File: src/rtl/sense_seq_pkg.sv
// Shared types and the channel-search helper for the LED/photo-sense sequencer.
package sense_seq_pkg;

    localparam int MAX_CH   = 8;
    localparam int CH_IDX_W = 3;

    typedef enum logic [1:0] {
        IDLE   = 2'd0,
        SETTLE = 2'd1,
        SAMPLE = 2'd2,
        HOLD   = 2'd3
    } seq_state_t;

    typedef struct packed {
        logic                found;
        logic [CH_IDX_W-1:0] idx;
    } ch_pick_t;

    // Lowest set channel whose index is >= lo; found=0 when none remains.
    function automatic ch_pick_t next_set_ch(input logic [MAX_CH-1:0] mask,
                                             input logic [3:0]        lo);
        ch_pick_t pick;
        pick = '0;
        for (int i = MAX_CH - 1; i >= 0; i--) begin
            if (mask[i] && (i >= int'(lo))) begin
                pick.found = 1'b1;
                pick.idx   = CH_IDX_W'(i);
            end
        end
        return pick;
    endfunction

endpackage

File: src/rtl/sync_chain.sv
// Multi-stage flop synchroniser for asynchronous comparator inputs.
module sync_chain #(
    parameter int WIDTH  = 1,
    parameter int STAGES = 2
) (
    input  logic             clk,
    input  logic             rst_n,
    input  logic [WIDTH-1:0] d,
    output logic [WIDTH-1:0] q
);

    logic [WIDTH-1:0] stage [STAGES];

    // NOTE: every stage of this small array is reset; it is a handful of flops,
    // not a RAM, and a known post-reset value keeps the first votes deterministic.
    always_ff @(posedge clk or negedge rst_n) begin
        if (!rst_n) begin
            for (int i = 0; i < STAGES; i++) begin
                stage[i] <= '0;
            end
        end else begin
            stage[0] <= d;
            for (int i = 1; i < STAGES; i++) begin
                stage[i] <= stage[i-1];
            end
        end
    end

    assign q = stage[STAGES-1];

endmodule

File: src/rtl/sense_seq_ctrl.sv
// Per-sweep LED drive / settle / majority-vote sample / dead-time sequencer
// publishing an atomically updated result vector once per sweep.
module sense_seq_ctrl
    import sense_seq_pkg::*;
#(
    parameter int N_CH        = 4,
    parameter int CNT_W       = 8,
    parameter int DEB         = 3,
    parameter int SYNC_STAGES = 2
) (
    input  logic             clk,
    input  logic             rst_n,
    input  logic             ena,
    input  logic             start,
    input  logic             continuous,
    input  logic [N_CH-1:0]  ch_mask,
    input  logic [CNT_W-1:0] settle_cyc,
    input  logic [CNT_W-1:0] hold_cyc,
    input  logic [N_CH-1:0]  comp_in,
    output logic [N_CH-1:0]  led_en,
    output logic             sample_stb,
    output logic             busy,
    output logic [N_CH-1:0]  result,
    output logic             result_valid
);

    localparam int                VOTE_W      = $clog2(DEB + 1);
    localparam logic [VOTE_W-1:0] SAMPLE_LAST = VOTE_W'(DEB - 1);
    localparam logic [VOTE_W-1:0] MAJORITY    = VOTE_W'(DEB / 2);

    function automatic logic [N_CH-1:0] onehot(input logic [CH_IDX_W-1:0] idx);
        return N_CH'(1) << idx;
    endfunction

    function automatic logic [CNT_W-1:0] load_cnt(input logic [CNT_W-1:0] cycles);
        return (cycles == '0) ? '0 : cycles - CNT_W'(1);
    endfunction

    seq_state_t          state;
    logic [CH_IDX_W-1:0] ch_q;
    logic [N_CH-1:0]     mask_q;
    logic [CNT_W-1:0]    settle_q;
    logic [CNT_W-1:0]    hold_q;
    logic [CNT_W-1:0]    cnt_q;
    logic [VOTE_W-1:0]   samp_cnt_q;
    logic [VOTE_W-1:0]   ones_q;
    logic [N_CH-1:0]     shadow_q;
    logic [N_CH-1:0]     comp_sync;

    sync_chain #(
        .WIDTH  (N_CH),
        .STAGES (SYNC_STAGES)
    ) u_sync (
        .clk   (clk),
        .rst_n (rst_n),
        .d     (comp_in),
        .q     (comp_sync)
    );

    ch_pick_t            first_pick;
    ch_pick_t            next_pick;
    logic [N_CH-1:0]     ch_sel;
    logic                sample_last;
    logic [VOTE_W-1:0]   ones_total;
    logic [N_CH-1:0]     shadow_next;
    logic                go;
    seq_state_t          ent_state;
    logic [CH_IDX_W-1:0] ent_ch;
    logic [CNT_W-1:0]    ent_settle;
    logic                ent_relatch;
    logic                sweep_done;

    // NOTE: every variable gets a default at the top of this block so no path
    // leaves one unassigned and no latch is inferred.
    always_comb begin
        first_pick  = next_set_ch(MAX_CH'(ch_mask), 4'd0);
        next_pick   = next_set_ch(MAX_CH'(mask_q), 4'(ch_q) + 4'd1);
        ch_sel      = onehot(ch_q);
        sample_last = (state == SAMPLE) && (samp_cnt_q == SAMPLE_LAST);
        ones_total  = ones_q + VOTE_W'(|(comp_sync & ch_sel));
        shadow_next = shadow_q;
        if (sample_last) begin
            shadow_next = (shadow_q & ~ch_sel) | ((ones_total > MAJORITY) ? ch_sel : '0);
        end

        case (state)
            IDLE:    go = start && ena && first_pick.found;
            SAMPLE:  go = sample_last && (hold_q == '0);
            HOLD:    go = (cnt_q == '0);
            default: go = 1'b0;
        endcase

        // Where the sequencer lands when it enters a channel or finishes a sweep.
        ent_state   = IDLE;
        ent_ch      = ch_q;
        ent_settle  = settle_q;
        ent_relatch = 1'b0;
        sweep_done  = 1'b0;
        if (state == IDLE) begin
            ent_relatch = 1'b1;
            ent_ch      = first_pick.idx;
            ent_settle  = settle_cyc;
            ent_state   = (settle_cyc == '0) ? SAMPLE : SETTLE;
        end else if (next_pick.found) begin
            ent_ch    = next_pick.idx;
            ent_state = (settle_q == '0) ? SAMPLE : SETTLE;
        end else begin
            sweep_done = 1'b1;
            if (continuous && first_pick.found) begin
                ent_relatch = 1'b1;
                ent_ch      = first_pick.idx;
                ent_settle  = settle_cyc;
                ent_state   = (settle_cyc == '0) ? SAMPLE : SETTLE;
            end
        end
    end

    // NOTE: all state and outputs here use non-blocking assignments so every
    // flop samples the pre-edge values, independent of statement order.
    always_ff @(posedge clk or negedge rst_n) begin
        if (!rst_n) begin
            state        <= IDLE;
            ch_q         <= '0;
            mask_q       <= '0;
            settle_q     <= '0;
            hold_q       <= '0;
            cnt_q        <= '0;
            samp_cnt_q   <= '0;
            ones_q       <= '0;
            shadow_q     <= '0;
            led_en       <= '0;
            sample_stb   <= 1'b0;
            busy         <= 1'b0;
            result       <= '0;
            result_valid <= 1'b0;
        end else begin
            result_valid <= 1'b0;
            if ((state != IDLE) && !ena) begin
                state      <= IDLE;
                led_en     <= '0;
                sample_stb <= 1'b0;
                busy       <= 1'b0;
                shadow_q   <= '0;
            end else if (go) begin
                state      <= ent_state;
                ch_q       <= ent_ch;
                cnt_q      <= load_cnt(ent_settle);
                samp_cnt_q <= '0;
                ones_q     <= '0;
                led_en     <= (ent_state == IDLE) ? '0 : onehot(ent_ch);
                sample_stb <= (ent_state == SAMPLE);
                busy       <= (ent_state != IDLE);
                shadow_q   <= ent_relatch ? '0 : shadow_next;
                if (ent_relatch) begin
                    mask_q   <= ch_mask;
                    settle_q <= settle_cyc;
                    hold_q   <= hold_cyc;
                end
                if (sweep_done) begin
                    result       <= shadow_next & mask_q;
                    result_valid <= 1'b1;
                end
            end else begin
                case (state)
                    SETTLE: begin
                        if (cnt_q == '0) begin
                            state      <= SAMPLE;
                            sample_stb <= 1'b1;
                        end else begin
                            cnt_q <= cnt_q - CNT_W'(1);
                        end
                    end
                    SAMPLE: begin
                        ones_q   <= ones_total;
                        shadow_q <= shadow_next;
                        if (sample_last) begin
                            // A zero hold would have taken the go path above.
                            state      <= HOLD;
                            cnt_q      <= load_cnt(hold_q);
                            led_en     <= '0;
                            sample_stb <= 1'b0;
                        end else begin
                            samp_cnt_q <= samp_cnt_q + VOTE_W'(1);
                        end
                    end
                    HOLD: begin
                        cnt_q <= cnt_q - CNT_W'(1);
                    end
                    default: ;
                endcase
            end
        end
    end

endmodule

File: config.mk
export PLATFORM = ihp-sg13g2
export DESIGN_NAME = sense_seq_ctrl
export DESIGN_NICKNAME = d
export VERILOG_FILES = /design/src/rtl/sense_seq_pkg.sv /design/src/rtl/sync_chain.sv /design/src/rtl/sense_seq_ctrl.sv
export SDC_FILE = /design/constraint.sdc
export NUM_CORES = 1
export LEC_CHECK = 0
export ABC_AREA = 0
export BUFFER_PORTS_ARGS = -buffer_cell sg13g2_buf_2
export CAP_MARGIN = 20
export CORE_ASPECT_RATIO = 1.1
export CORE_MARGIN = 30
export CORE_UTILIZATION = 54
export DETAILED_ROUTE_END_ITERATION = 16
export GPL_TIMING_DRIVEN = 0
export PLACE_DENSITY_LB_ADDON = 0.3
export SLEW_MARGIN = 10
export SYNTH_ARGS = -nofsm -noshare
export SYNTH_HDL_FRONTEND = slang
export SYNTH_HIERARCHICAL = 1
export SYNTH_SLANG_ARGS = --single-unit
File: constraint.sdc
create_clock -name clk -period 1.5 [get_ports clk]
set_clock_uncertainty 0.05 [all_clocks]
set_input_delay 0.3 -clock clk [delete_from_list [all_inputs] [get_ports clk]]
set_output_delay 0.3 -clock clk [all_outputs]
set_load 0.01 [all_outputs]
==> results.sh <==
export IMPL_grt_usage_pct=6.428
export IMPL_final_nets=556
export IMPL_routed_via_count=3443
export IMPL_tritoncts="built"
export IMPL_drive_above_1_share_pct=24.76
export IMPL_rrSetupSlack_ns=-0.02
export IMPL_drv_fanout=1
export IMPL_mappedNetlistArea_sq_um=6708
export IMPL_die_area_sq_um=29410
export IMPL_detailed_place_hpwl_microns=10330
export IMPL_netlist_top_cell_by_area="sg13g2_dfrbpq_1"
export IMPL_postSynth_topFlopCell="sg13g2_dfrbpq_1"
export IMPL_syn_inst=406
export IMPL_crit_path_frequent_cell="sg13g2_buf_8"
export IMPL_finalHoldViolCount=0
export IMPL_floorplan_initialDensity_pct=56.02
export IMPL_max_slew_margin_pct=89.12
export IMPL_timing_critical_path_to_type="flop"
export IMPL_sinks_on_clock_net=60
export IMPL_metal4WireLength_microns=983
export IMPL_first_pass_grt_wire_length_microns=21480
export IMPL_clk_latency_ns=0.34
export IMPL_core_area_sq_um=11980
export IMPL_crit_arrival_ns=1.68
export IMPL_clkSlewWorstSetupHoldPaths_ns=0.03
export IMPL_critPathLaunchType="flop"
export IMPL_yosys_cell_count_top_type="sg13g2_dfrbpq_1"
export IMPL_setup_violations_final=13
export IMPL_yosysSeqAreaShare_pct=43.82
export IMPL_gp_congestion=0.5022
export IMPL_critical_path_slowest_cell="sg13g2_or4_2"
export IMPL_mappedNetlistNets=435
export IMPL_maximum_fanout_count_along_the_critical_path=8
export IMPL_grt_max_degree=17
export IMPL_post_place_ws_ns=-0.6602
export IMPL_tap_cells=0
export IMPL_finish_instance_area_sq_um=8283
export IMPL_timing_rr_start="hold_q[6]"
export IMPL_area_growth_synth_to_final_pct=23.48
export IMPL_netlist_top_cells_count="60 x sg13g2_dfrbpq_1, 50 x sg13g2_o21ai_1, 35 x sg13g2_nand2_1"
export IMPL_grt_overflow_total=0
export IMPL_cts_max_level=4
export IMPL_vdd_ir_drop_worst_mv=9.385
export IMPL_cts_buffers=17
export IMPL_die_height_microns=176.9
export IMPL_drt_drc_violations_left=0
export IMPL_drt_initial_drc_count=249
export IMPL_hold_slack_ns=0.1109
export IMPL_critical_path_buf_inv_count=5
export IMPL_antenna_violating_nets_post_route=0
export IMPL_number_of_vias_per_cell_after_detailed_routing=6.509
export IMPL_rsz0062_at_grt="yes"
export IMPL_placement_io_buffers=38
export IMPL_postSynthRegisterBits=60
export IMPL_critical_path_top_delay_family="simple AND/OR/NAND/NOR gates"
export IMPL_antenna_violations_before_repair=0
export IMPL_route_final_wire_length_microns=14370
export IMPL_synth_lib_cells_used_distinct=40
export IMPL_metal3_wirelength_microns=6004
export IMPL_num_io_pins=40
export IMPL_totalPowerFinal_uw=7736
export IMPL_min_delay_path_depth=2
export IMPL_crit_required_ns=1.67
export IMPL_chipWidth_microns=166.3
export IMPL_worst_r2r_endpoint="result[3]"
export IMPL_clockBufferDepth=2
export IMPL_standard_cell_row_count=30
export IMPL_1st_pass_router_iterations=4
export IMPL_violations="max-fanout violations, negative setup slack"
export IMPL_fin_util_pct=69.17
export IMPL_n_antenna_cell=0
export IMPL_avgSynthCellArea_sq_um=16.52
export IMPL_routedWlPerCell_microns=27.16
export IMPL_ys_top_cells_by_area="sg13g2_dfrbpq_1 44%, sg13g2_mux2_1 7.6%, sg13g2_o21ai_1 6.8%"
export IMPL_run_status="finished, violations left"
export IMPL_max_clock_freq_ghz=0.6589
export IMPL_post_synth_top_area_fraction_pct=43.82
export IMPL_yosysWarningCount=4
export IMPL_hp_class="input port to flop"
export IMPL_wl_metal2_microns=7369
export IMPL_multiInputGateArea_sq_um=3226
export IMPL_min_cycle_time_layout_ns=1.518
export IMPL_worst_case_reg_to_reg_path_depth=11
export IMPL_critPathKind="flop to flop"
export IMPL_root_buffer="sg13g2_buf_4"
export IMPL_filler_cell_count=550
export IMPL_min_from="hold_cyc[1]"
export IMPL_seq_area_sq_um=2957
export IMPL_timing_critical_path_cells="buf_8 -> or4_2 -> nor4_2 -> or3_2 -> buf_8 -> buf_16 -> nand4_1 -> buf_2 -> buf_8 -> nand2_1 -> o21ai_1"
export IMPL_finalMaxSlewViolations=0
export IMPL_finalWorstSetupSlack_ns=-0.01768
export IMPL_leakagePower_uw=0.3000
export IMPL_dpl_instance_area_sq_um=7229
export IMPL_tightestPinTransition_ns=0.2728
export IMPL_cap_viol_max_count=0
export IMPL_first_global_vias=3277
export IMPL_holdPathEnd="hold_q[1]"
export IMPL_cpPeakStageDelay_ns=0.25
export IMPL_power_density_nw_per_um2=933.9
export IMPL_timing_final_crit_share_pct=101.2
[state kept, by name, summed over array words and instances (netlist names), 3 cells and up]
| name | cells |
|---|---|
| shadow_q | 4 |
| settle_q | 8 |
| u_sync/q | 4 |
| u_sync/stage | 4 |
| hold_q | 8 |
| ch_q | 3 |
| mask_q | 4 |
| result | 4 |
| cnt_q | 8 |
| led_en | 4 |
[timing repair]
| item | CTS | global route |
|---|---|---|
| setup buffers | 14 | 31 |
| setup endpoints to repair | 52 | 39 |
| gates resized for setup | 37 | 24 |
| hold endpoints to repair | 4 | 0 |
| pin swaps | 9 | 17 |
| gates cloned | 0 | 0 |
| hold buffers | 4 | 0 |
[cells by family after synthesis]
family / count (synthesis) / share of synthesized area, %
AOI/OAI and AO/OA: 81 / 12.12
muxes: 30 / 8.439
buffers and inverters: 52 / 8.629
DFF: 60 / 43.82
xor gates and xnor gates: 12 / 2.597
and+or+nand+nor: 171 / 24.40
[report_power, final]
part | switching (uW) | total, uW | internal (uW)
sequential | 326 | 3240 | 2920
combinational | 1530 | 3220 | 1690
clock | 464 | 1270 | 810
[layer usage]
metal	share of wire, %	vias to the layer above	global-route usage, %
Metal5	0.056	-	0
Metal4	6.8	4	0.1070
Metal3	42	192	9.836
Metal2	51	1536	16.60
Metal1	-	1711	-
[worst register-to-register path, stage by stage, from the launching register on]
cell             delay, ns
sg13g2_dfrbpq_1       0.18
sg13g2_buf_8          0.08
sg13g2_or4_2          0.25
sg13g2_nor4_2         0.14
sg13g2_or3_2          0.15
sg13g2_buf_8          0.08
sg13g2_buf_16         0.07
sg13g2_nand4_1        0.12
sg13g2_buf_2          0.13
sg13g2_buf_8          0.08
sg13g2_nand2_1        0.04
sg13g2_o21ai_1        0.04
[worst max path at each step]
stage,from,cells past startpoint,slack (ns),endpoint
2_1_floorplan,ch_mask[0],9,-0.01,hold_q[0]
6_report,hold_q[6],11,-0.02,result[3]
3_3_place_gp,ch_mask[1],10,-0.19,hold_q[0]
3_5_place_dp,state[1],14,-0.66,result[2]
4_1_cts,state[0],10,0.0002,led_en[1]
5_1_grt,hold_q[1],9,-0.10,hold_q[0]
[cell usage in the layout, fill, tap and decap left out, types with 6 or more instances in the layout]
| cell type | Yosys | layout |
|---|---|---|
| sg13g2_a21o_1 | 7 | 7 |
| sg13g2_a21oi_1 | 13 | 12 |
| sg13g2_a221oi_1 | 8 | 8 |
| sg13g2_and2_1 | 13 | 12 |
| sg13g2_buf_1 | 15 | 59 |
| sg13g2_buf_2 | 4 | 48 |
| sg13g2_buf_4 | 8 | 9 |
| sg13g2_buf_8 | 10 | 32 |
| sg13g2_dfrbpq_1 | 60 | 50 |
| sg13g2_dfrbpq_2 | 0 | 10 |
| sg13g2_inv_1 | 15 | 19 |
| sg13g2_mux2_1 | 28 | 28 |
| sg13g2_nand2_1 | 35 | 35 |
| sg13g2_nand2b_1 | 10 | 10 |
| sg13g2_nand3_1 | 23 | 23 |
| sg13g2_nor2_1 | 23 | 21 |
| sg13g2_nor2b_1 | 8 | 7 |
| sg13g2_nor3_1 | 12 | 11 |
| sg13g2_o21ai_1 | 50 | 50 |
| sg13g2_or4_1 | 7 | 7 |
| sg13g2_xnor2_1 | 6 | 6 |
| sg13g2_xor2_1 | 6 | 6 |
[per-stage QoR]
step                cells  TNS (ns)
finish                529   -0.1134
global placement      444    -5.628
detailed placement    467    -22.61
CTS                   501         0
global route          529    -2.142
floorplan             406  -0.01104
[layout make-up]
type / instances / area share, %
buffer: 29 / 4.973
clock buffer: 17 / 4.732
clock inverter: 4 / 0.2629
inverter: 15 / 0.9858
multi-input combinational: 294 / 38.95
sequential: 60 / 35.71
timing repair buffer: 110 / 14.39
No activity file was read; power rests on OpenSTA's default activity.
